### src/rtl/bcd_scan_decoder.sv
// bcd_scan_decoder
//
// Time-multiplexes a packed NUM_DIGITS-digit BCD word onto a display one
// digit at a time. Each visible digit is shown as a one-hot decimal code
// plus a one-hot digit select. The block also provides:
//   - optional leading-zero blanking
//   - per-digit and sticky invalid-code flags
//   - one-shot or continuous refresh
//
// Parameters:
//   NUM_DIGITS - number of BCD digits (digit 0 is least significant)
//   SCAN_DIV   - clock cycles each digit is held
//   CONTINUOUS - 0: scan one frame then idle, 1: repeat frames
//   BLANK_LZ   - 1: blank zeros above the most significant nonzero digit
//
// Ports:
//   clk, rst_n  - rising-edge clock, asynchronous active-low reset
//   in_valid    - in_bcd holds a word to load
//   in_ready    - block accepts a word on this cycle
//   in_bcd      - packed BCD word, digit i = bits [4i+3:4i]
//   dec_out     - one-hot decimal value of the current digit
//   dig_sel     - one-hot select of the current digit
//   blank       - current digit is suppressed as a leading zero
//   digit_err   - current digit code is 10..15
//   err_sticky  - an invalid digit was shown for the current word
//   frame_done  - one-cycle pulse after the last digit of a frame
//
// Every output comes straight from a flop. The output flops are loaded
// from the *next* scan position, so the first digit is visible in the
// cycle right after the accepting edge.

module bcd_scan_decoder #(
  parameter int NUM_DIGITS = 4,
  parameter int SCAN_DIV   = 4,
  parameter int CONTINUOUS = 0,
  parameter int BLANK_LZ   = 1
) (
  input  logic                    clk,
  input  logic                    rst_n,
  input  logic                    in_valid,
  output logic                    in_ready,
  input  logic [4*NUM_DIGITS-1:0] in_bcd,
  output logic [9:0]              dec_out,
  output logic [NUM_DIGITS-1:0]   dig_sel,
  output logic                    blank,
  output logic                    digit_err,
  output logic                    err_sticky,
  output logic                    frame_done
);

  localparam int WW = 4 * NUM_DIGITS;
  localparam int IW = (NUM_DIGITS > 1) ? $clog2(NUM_DIGITS) : 1;
  localparam int DW = (SCAN_DIV > 1) ? $clog2(SCAN_DIV) : 1;
  localparam logic [IW-1:0] LAST_IDX = IW'(NUM_DIGITS - 1);
  localparam logic [DW-1:0] LAST_DIV = DW'(SCAN_DIV - 1);

  typedef enum logic {IDLE, SCAN} state_t;

  state_t                state_q, state_d;
  logic [WW-1:0]         active_q, active_d;
  logic [WW-1:0]         pend_q, pend_d;
  logic                  pend_valid_q, pend_valid_d;
  logic [IW-1:0]         idx_q, idx_d;
  logic [DW-1:0]         div_q, div_d;
  logic [9:0]            dec_out_q, dec_out_d;
  logic [NUM_DIGITS-1:0] dig_sel_q, dig_sel_d;
  logic                  blank_q, blank_d;
  logic                  digit_err_q, digit_err_d;
  logic                  err_sticky_q, err_sticky_d;
  logic                  frame_done_q, frame_done_d;
  logic                  in_ready_q, in_ready_d;

  logic                  hs;
  logic                  load;
  logic [3:0]            cur_digit;
  logic [NUM_DIGITS-1:0] lz_mask;
  logic                  all_zero;

  always_ff @(posedge clk or negedge rst_n) begin
    if (!rst_n) begin
      state_q      <= IDLE;
      active_q     <= '0;
      pend_q       <= '0;
      pend_valid_q <= 1'b0;
      idx_q        <= '0;
      div_q        <= '0;
      dec_out_q    <= '0;
      dig_sel_q    <= '0;
      blank_q      <= 1'b0;
      digit_err_q  <= 1'b0;
      err_sticky_q <= 1'b0;
      frame_done_q <= 1'b0;
      in_ready_q   <= 1'b0;
    end else begin
      state_q      <= state_d;
      active_q     <= active_d;
      pend_q       <= pend_d;
      pend_valid_q <= pend_valid_d;
      idx_q        <= idx_d;
      div_q        <= div_d;
      dec_out_q    <= dec_out_d;
      dig_sel_q    <= dig_sel_d;
      blank_q      <= blank_d;
      digit_err_q  <= digit_err_d;
      err_sticky_q <= err_sticky_d;
      frame_done_q <= frame_done_d;
      in_ready_q   <= in_ready_d;
    end
  end

  // Scan sequencing: the state, the word and the position that will be
  // shown in the next cycle.
  always_comb begin
    state_d      = state_q;
    active_d     = active_q;
    pend_d       = pend_q;
    pend_valid_d = pend_valid_q;
    idx_d        = idx_q;
    div_d        = div_q;
    frame_done_d = 1'b0;
    load         = 1'b0;
    hs           = in_valid && in_ready_q;

    case (state_q)
      IDLE: begin
        if (hs) begin
          active_d = in_bcd;
          idx_d    = '0;
          div_d    = '0;
          state_d  = SCAN;
          load     = 1'b1;
        end
      end
      SCAN: begin
        if (div_q == LAST_DIV) begin
          div_d = '0;
          if (idx_q == LAST_IDX) begin
            frame_done_d = 1'b1;
            if (CONTINUOUS != 0) begin
              idx_d = '0;
              if (pend_valid_q) begin
                active_d     = pend_q;
                pend_valid_d = 1'b0;
                load         = 1'b1;
              end
            end else begin
              state_d = IDLE;
            end
          end else begin
            idx_d = idx_q + IW'(1);
          end
        end else begin
          div_d = div_q + DW'(1);
        end
        // A word accepted during a scan waits in the pending register,
        // even on the frame-end edge, and goes live at the next frame end.
        // in_ready was low whenever pend_valid_q was set, so this cannot
        // overwrite a word that is swapped in on the same edge.
        if ((CONTINUOUS != 0) && hs) begin
          pend_d       = in_bcd;
          pend_valid_d = 1'b1;
        end
      end
      default: state_d = IDLE;
    endcase
  end

  // Decode the digit that will be shown next.
  // Scanning the word from the top finds every zero that lies above the
  // most significant nonzero digit. Digit 0 is never blanked, so an
  // all-zero word still shows "0". Invalid codes are nonzero and
  // therefore stop the blanking.
  always_comb begin
    cur_digit    = 4'd0;
    all_zero     = 1'b1;
    lz_mask      = '0;
    dig_sel_d    = '0;
    dec_out_d    = '0;
    blank_d      = 1'b0;
    digit_err_d  = 1'b0;

    for (int i = 0; i < NUM_DIGITS; i++) begin
      if (idx_d == IW'(i)) cur_digit = active_d[4*i +: 4];
    end

    for (int i = NUM_DIGITS - 1; i >= 0; i--) begin
      all_zero   = all_zero && (active_d[4*i +: 4] == 4'd0);
      lz_mask[i] = (i > 0) && all_zero && (BLANK_LZ != 0);
    end

    if (state_d == SCAN) begin
      for (int i = 0; i < NUM_DIGITS; i++) begin
        dig_sel_d[i] = (idx_d == IW'(i));
        if (idx_d == IW'(i)) blank_d = lz_mask[i];
      end
      digit_err_d = (cur_digit > 4'd9);
      if (!digit_err_d && !blank_d) begin
        for (int n = 0; n < 10; n++) begin
          dec_out_d[n] = (cur_digit == 4'(n));
        end
      end
    end

    // Loading a new word restarts the error history. The first digit of
    // that word can set the flag again straight away.
    err_sticky_d = load ? digit_err_d : (err_sticky_q || digit_err_d);
    in_ready_d   = (state_d == IDLE) || ((CONTINUOUS != 0) && !pend_valid_d);
  end

  assign in_ready   = in_ready_q;
  assign dec_out    = dec_out_q;
  assign dig_sel    = dig_sel_q;
  assign blank      = blank_q;
  assign digit_err  = digit_err_q;
  assign err_sticky = err_sticky_q;
  assign frame_done = frame_done_q;

endmodule
### config.mk
export PLATFORM = asap7
export DESIGN_NAME = bcd_scan_decoder
export DESIGN_NICKNAME = d
export VERILOG_FILES = /design/src/rtl/bcd_scan_decoder.sv
export SDC_FILE = /design/constraint.sdc
export NUM_CORES = 1
export LEC_CHECK = 0
export BUFFER_PORTS_ARGS = -buffer_cell BUFx2_ASAP7_75t_R
export CAP_MARGIN = 5
export CORE_UTILIZATION = 57
export CORNER = WC
export DETAILED_ROUTE_END_ITERATION = 7
export HOLD_SLACK_MARGIN = 5.0
export PLACE_DENSITY = 0.78
export REMOVE_ABC_BUFFERS = 1
export SETUP_SLACK_MARGIN = 15.0
export SLEW_MARGIN = 20
export SYNTH_ARGS = -nofsm -noshare
export SYNTH_HDL_FRONTEND = slang
export SYNTH_SLANG_ARGS = --single-unit
### constraint.sdc
# times in ps, capacitances in fF
create_clock -name clk -period 709 [get_ports clk]
set_clock_uncertainty 20 [all_clocks]
set_input_delay 35.45 -clock clk [delete_from_list [all_inputs] [get_ports clk]]
set_output_delay 35.45 -clock clk [all_outputs]
set_load 1 [all_outputs]
# == Word-level counts from Yosys, hierarchy flattened ==
# Index checks and enable logic that the tools add are counted.
# op_classes
addsub,2
n_reduce_logical,12
div_mod_pow,0
shift,0
bitwise,2
multipliers,0
mux,31
eq_ne,15
magnitude_cmp,1
# op_table
cell,n
16-bit two-way mux,2
10-bit two-way mux,2
4-bit two-way mux,5
4-bit by 3-bit equality test with 1-bit output (second input constant),4
4-bit logical NOT,4
1-bit two-way mux,14
2-bit two-way mux,5
2-bit equality test (second input constant),4
4-bit by 2-bit equality test with 1-bit output (second input constant),2
4-bit equality test (second input constant),2
2-bit case mux with 2 select lines,2
2-bit by 1-bit adder with 2-bit output (second input constant),2
4-bit by 1-bit equality test with 1-bit output (second input constant),1
4-bit greater-than comparator (second input constant),1
1-bit logical AND,4
2-bit by 1-bit equality test with 1-bit output (second input constant),1
1-bit logical NOT,2
2-bit logical NOT,1
2-bit inequality test (second input constant),1
1-bit inverter,2
1-bit case mux with 2 select lines,1
1-bit logical OR,1
# word_totals
out_inout_bits,19
register_bits,40
mem_bits_rw,0
romBits,0
latch_bits,0
mem_count,0
wordCells,74
in_bits,19

# == Depth between registers and ports, before layout ==
# Gate-level depths: netlist of run 1.
# logic_depth
depth_word,14
ltp_mapped,11
depth_no_buf,7

# == Least setup slack after synthesis of run 1 ==
# No wires, ideal clock.
# synth_path
path_type,register -> register
startpoint,reg div_q[0]
endpoint,"reg dec_out_q[8], in the netlist dec_out[8]"
setup_time_ps,35.5
slack_ps,135.6
n_path_buf,1
period_less_slack_ps,573.4
stages_incl_launch_ff,9
arrival_ps,517.9
required_ps,653.5
cell_sequence,DFFASRHQNx1 OR4x2 AO32x1 BUFx6f OA211x2 OR4x1 OAI21x1 AND2x2 AND3x1
# synth_between
elab_chain_len,13
word_cells_on_any_way,24
classes_between,order compare: 1; eq/ne: 5; mux: 14; reduce/logical: 4
# synth_rtl
item,line,text
"start, declared",64,"logic [DW-1:0] div_q, div_d;"
"start signal, assigned",100,div_q <= div_d;
2-bit equality test *,135,if (div_q == LAST_DIV) begin
2-bit two-way mux,135,
2-bit case mux with 2 select lines,124,case (state_q)
2-bit logical NOT,-,
4-bit two-way mux (4 in a row),183,if (idx_d == IW'(i)) cur_digit = active_d[4*i +: 4];
4-bit greater-than comparator,196,digit_err_d = (cur_digit > 4'd9);
1-bit logical NOT,197,if (!digit_err_d && !blank_d) begin
1-bit logical AND,197,
10-bit two-way mux,197,
10-bit two-way mux *,191,if (state_d == SCAN) begin
named net dec_out_d[8],65,"logic [9:0] dec_out_q, dec_out_d;"
"end signal, assigned",101,dec_out_q <= dec_out_d;
"end, declared",65,
# The timed path passes the listed nets; every way through them passes the cells marked *. The select of a mux whose other input is x is not followed.
# A chain may end at the register's enable or synchronous reset.

# == Final worst setup path of run 1 ==
# layout_path
startpoint,reg div_q[0]
endpoint,"reg dec_out_q[0], in the netlist dec_out[0]"
# The elaborated chain is that of the path after synthesis.

==> results.ini, run 1 <==
[floorplanning]
die_x_um=9.38
rows=27
ios=38
die_area_um2=87.9
initial_core_util_pct=58.0
core-area_um2=53.5
die_h_um=9.38

[synthesis]
ys_ff_latch=40
synth_top_area_cell=DFFASRHQNx1
synth.avg_cell_area_um2=0.140
synth.top_cell.area_share_pct=48.9
yosysWarnings=1
syn-instance-count=222
ys.flop_type=DFFASRHQNx1
seq_area_frac_synth_pct=48.9
syn-cell-area_um2=31.0
synth-async-reset-ratio_pct=100
synth.area.top_cells=DFFASRHQNx1 (49%), INVx1 (5.5%), OA21x2 (4.6%)
yosysUniqueCellTypes=33

[sta]
min_period_ps=631
relSlewSlack_pct=25.1
slew_viol_final=0
tns_ps=0
finalCritPeriodShare_pct=89.0
hold_viol=0
worst_pin_slew_ps=240
max_freq_ghz=1.58
rsz0062_at_grt=no
setup_ws_ps=77.7
setup_viol=0

[power_and_ir_drop]
internal-power_uw=174
swShare_pct=40.8
power_density_mw_per_mm2=7540
power_frac_comb_pct=55.7
switchingPower_uw=120
p_leak_uw=0.371
peakVddDrop_v=0.00211
seqPwrFrac_pct=34.6
power_frac_clock_pct=9.7

[clock_tree]
ctsResizeCount=0
htreeDepth=2
clk_pin_slew_ps=59
clkLatencyLatePin_ps=80
cts_buffers=5
root_buffer=BUFx2
cts_tree=done
cts_buffer_depth=2
postCtsSetupRepairBufs=0
clock-sinks=40

[layout]
multiInputGateArea_um2=12.7
fill_cells=287
syn_to_final_growth_pct=26.0
final_common_cell=BUFx2
seqCellArea_um2=15.2
num_antenna_cells=0
nets=342
drive_gt1_share_pct=36.4
final_cell_mix=BUFx2 (72), DFFASRHQNx1 (40), TIEHIx1 (40)

[drt]
vias=2219
wire_per_inst_um=1.52
dr.pass1.iters=2
routed_wl_um=573
drt-initial-drc-count=46
drc=0
ant_nets=0
vias_per_cell=5.87

[place]
gp_congestion=0.508
port_buffers=37
dp_hpwl_um=440
place_ws_ps=86.0

[setup_path]
cpPeakStageDelay_ps=137
cp.required_ps=744
worstSetupStartpointType=flip-flop
path_cells=OR4x2 > AO32x1 > OA211x2 > OR4x1 > OAI21x1 > AND2x2 > AND3x1
endpoint_kind=flip-flop
crit_fanout=8
cpMaxStageDelayCell=DFFASRHQNx1
path_class=flip-flop to flip-flop
cp_data_arrival_time_ps=666

[flow_run]
cap_violations=0

[global_routing]
grt_pass1_vias=2152
grt-ovfl-total=0
grt_pass1_wl_um=963
grt_use_total_pct=8.63
grt_max_degree=20

[min_path]
hold_path_class=input pin to async pin

[run_status]
outcome=completed

==> registers in the layout, summed over array words and instances (netlist names) <==
signal      count
err_sticky      1
dec_out        10
digit_err       1
state_q         1
div_q           2
dig_sel         4
in_ready        1
active_q       16
blank           1
frame_done      1
idx_q           2
==> cell usage after synthesis, types with 3 or more instances <==
cell type,n
AND2x2,14
AND3x1,16
AND4x1,6
AO21x1,9
AO32x1,3
AOI21x1,4
BUFx2,10
DFFASRHQNx1,40
INVx1,39
NAND2x1,13
NOR2x1,11
OA211x2,3
OA21x2,14
OAI21x1,8
OR3x1,5
OR4x1,4
==> metrics by stage <==
stage / instances / hold slack [ps] / util, % / power [uW] / area, um^2
global placement: 339 / 58.3 / 67.1 / 264 / 35.9
floorplan: 246 / -12.8 / - / 234 / 31.4
finish: 378 / 12.4 / 73.0 / 295 / 39.1
detailed placement: 341 / 26.2 / 67.7 / 265 / 36.3
global route: 378 / 7.45 / 73.0 / 306 / 39.1
CTS: 378 / 10.6 / 73.0 / 295 / 39.1
==> logic make-up (layout without fill, tap and decap cells) <==
kind of cell | after synthesis | in the layout | synth area share [%]
flip-flops | 40 | 40 | 48.9
AO/OA/AOI/OAI | 47 | 47 | 17.3
XOR/XNOR | 1 | 1 | 0.517
AND/OR/NAND/NOR | 77 | 77 | 23.0
other | 1 | 40 | 0.141
buffers and inverters | 56 | 119 | 10.2
==> critical path, delay by kind of cell (launching register included) <==
family,cells,cell delay [ps]
AOI/OAI and AO/OA,3,192
DFF,1,137
and+or+nand+nor,4,254
==> worst paths after layout <==
check | startpoint | end | slack [ps] | cells past startpoint
setup / recovery | div_q[0]$_DFFE_PN0P_ | dec_out[0]$_DFF_PN0_ | 78 | 7
hold / removal | rst_n | dec_out[2]$_DFF_PN0_ | 12 | 5
setup reg to reg | div_q[0]$_DFFE_PN0P_ | dec_out[0]$_DFF_PN0_ | 78 | 7
hold reg to reg | active_q[1]$_DFF_PN0_ | active_q[1]$_DFF_PN0_ | 61 | 1
max in group asynchronous | rst_n | active_q[0]$_DFF_PN0_ | 560 | 6
min in group clk | in_bcd[10] | active_q[10]$_DFF_PN0_ | 14 | 4
==> layer usage <==
layer / track usage [%] / vias to the layer above / routed length [um]
M6: 0 / 0 / 0
M5: 2.94 / 0 / 23
M3: 18.2 / 117 / 296
M1: - / 887 / -
M4: 2.72 / 24 / 45
M7: 0 / - / 0
M2: 18.1 / 1191 / 206
==> power by group through the flow <==
stage                     logic, uW  clock network, uW  registers, uW
after floorplan                 132                  0            102
after detailed placement        162                  0            103
after global placement          160                  0            103
after CTS                       164               29.2            102
final                           164               28.7            102
after global routing            172               30.8            104
==> layout make-up <==
class,instances,share of cell area (%)
timing repair buffer,70,13.8
sequential,40,38.8
inverter,41,4.70
clock inverter,2,0.410
tap,54,4.03
tie,40,4.47
multi-input combinational,125,32.4
clock buffer,6,1.45
==> timing repair <==
action / CTS / global route
hold buffers: 29 / 0
hold endpoints to repair: 53 / 0
endpoints found under the setup margin: 0 / 0
(Power assumes the default switching activity.)
==> run 2, diff against run 1 <==
Settings changed: GPL_TIMING_DRIVEN set to 0.
==> run 2 against run 1 <==
Clock power barely moved. Worst setup slack got worse by 46 ps. Utilization rose by 0.19 points. Sequential power barely moved. Clock-buffer cell count did not move. Cell count rose by 0.26%. Sequential cell count did not move. Sequential share of layout area fell by 0.10 points. Register-to-register slack got worse by 46 ps. Non-clock buffer count rose by 1. Critical endpoint is now dec_out[8]$_DFF_PN0_. Largest power group unchanged.
==> results.ini, run 2 (synthesis results as in run 1) <==
[sta]
hold_viol=0  ; unchanged
setup_ws_ps=31.9  ; -45.8 ps
setup_viol=0  ; unchanged
worst_pin_slew_ps=170  ; -69.7 ps
min_period_ps=677  ; +45.8 ps
max_freq_ghz=1.48  ; -6.8%
tns_ps=0  ; unchanged
rsz0062_at_grt=no
relSlewSlack_pct=46.8  ; +22 points
slew_viol_final=0  ; unchanged
finalCritPeriodShare_pct=95.5  ; +6.5 points

[setup_path]
worstRegToRegCells=7  ; unchanged
r2r-start=state_q$_DFF_PN0_
r2r_slack_ps=32  ; -46 ps
cp_data_arrival_time_ps=712  ; +46 ps
r2r-end=dec_out[8]$_DFF_PN0_
path_class=flip-flop to flip-flop
worstSetupStartpointType=flip-flop
endpoint_kind=flip-flop
cp.required_ps=744  ; about the same
crit_fanout=12  ; +4

[drt]
drt-initial-drc-count=45  ; -2.2%
dr.pass1.iters=3  ; +1
vias=2248  ; +1.3%
vias_per_cell=5.93  ; +1.0%
drc=0  ; unchanged
ant_nets=0  ; unchanged
wire_per_inst_um=1.50  ; -1.1%
routed_wl_um=568  ; -0.87%

[layout]
final_common_cell=BUFx2
nets=343  ; +0.29%
final_cells=379  ; +0.26%
largest_reg_flops=16  ; unchanged
syn_to_final_growth_pct=26.4
num_antenna_cells=0  ; unchanged
largest-register=active_q
drive_gt1_share_pct=36.6  ; +0.20 points
final_cell_mix=BUFx2 (71), DFFASRHQNx1 (40), TIEHIx1 (40)

[place]
place_ws_ps=54.3  ; -31.7 ps
gp_congestion=0.502  ; -1.3%
dp_hpwl_um=429  ; -2.4%
port_buffers=37  ; unchanged
dp.cells=342  ; +0.29%

[floorplanning]
die_x_um=9.38  ; unchanged
die_area_um2=87.9  ; unchanged
initial_core_util_pct=58.0  ; unchanged
die_h_um=9.38  ; unchanged
ios=38  ; unchanged
core-area_um2=53.5  ; unchanged
rows=27  ; unchanged

[min_path]
hold_path_class=input pin to flip-flop
whs_endpoint=active_q[0]$_DFF_PN0_
hp-start=in_bcd[0]
min_delay_path_depth=4

[clock_tree]
clk_pin_slew_ps=61  ; +2 ps
cts_tree=done
clock-sinks=40  ; unchanged
htreeDepth=2  ; unchanged
cts_buffer_depth=2  ; unchanged
clkLatencyLatePin_ps=81  ; about the same
root_buffer=BUFx2
cts_buffers=5  ; unchanged

[flow_run]
cap_violations=0  ; unchanged

[power_and_ir_drop]
power_density_mw_per_mm2=7510  ; -0.52%
p_leak_uw=0.372  ; +0.29%
peakVddDrop_v=0.00188  ; -11%

[global_routing]
grt_pass1_wl_um=946  ; -1.8%
grt-ovfl-total=0  ; unchanged
grt_pass1_vias=2119  ; -1.5%
grt_use_total_pct=8.38  ; -0.24 points
grt_max_degree=18  ; -10%

[run_status]
outcome=completed

==> run 2: cell types whose count changed in the layout (fill, tap and decap cells not counted) <==
cell / change
BUFx4f: +2
BUFx6f: -1
BUFx2: -1
BUFx3: +1
==> run 2: area by class of cell <==
type	instances	area, um^2
flip-flops and latches	40	15.2
inverters	41	1.84
fillers	288	14.3
clock buffers	6	0.569
multi-input cells	125	12.7
clock inverters	2	0.160
repair buffers	71	5.48
well taps	54	1.57
tie cells	40	1.75
==> run 2: how the worst max path moves through the flow <==
stage / cells past startpoint / startpoint / endpoint
2_1_floorplan: 7 / state_q$_DFF_PN0_ / dec_out[1]$_DFF_PN0_
3_3_place_gp: 7 / state_q$_DFF_PN0_ / dec_out[1]$_DFF_PN0_
6_report: 7 / state_q$_DFF_PN0_ / dec_out[8]$_DFF_PN0_
3_5_place_dp: 7 / state_q$_DFF_PN0_ / dec_out[8]$_DFF_PN0_
5_1_grt: 7 / state_q$_DFF_PN0_ / dec_out[0]$_DFF_PN0_
4_1_cts: 7 / state_q$_DFF_PN0_ / dec_out[8]$_DFF_PN0_
==> run 2: per-layer routing <==
metal | GRT usage, % | wire, um
M4 | 2.67 | 54
M7 | 0 | 0
M6 | 0 | 0
M5 | 2.45 | 18
M2 | 16.2 | 188
M3 | 19.1 | 307
==> run 2: where the power goes <==
part           switching, uW  internal (uW)
combinational           83.3           78.5
sequential              19.1           84.1
clock                   17.5           11.4
==> run 2: per-stage QoR <==
stage                     instance area (um^2)  power [uW]  utilization (%)  hold slack, ps
after global routing                      39.2         305             73.2            9.20
after detailed placement                  36.4         264             67.9            25.8
final                                     39.2         294             73.2            11.7
after global placement                    35.7         260             66.7            57.6
after CTS                                 39.1         294             73.1            5.26
after floorplan                           31.4         234                -           -12.8
==> run 2: repair_timing <==
| action | 4_1_cts | 5_1_grt |
|---|---|---|
| resized for setup | 0 | 0 |
| hold buffers | 28 | 1 |
| setup buffers | 0 | 0 |
| endpoints found under the hold margin | 53 | 1 |
==> run 2: worst max-delay path, cell delays in order (launching register included) <==
cell	delay, ps
DFFASRHQNx1	167
OR4x2	111
AO32x1	92
OA211x2	78
OR4x1	71
OAI21x1	29
AND2x2	44
AND3x1	37
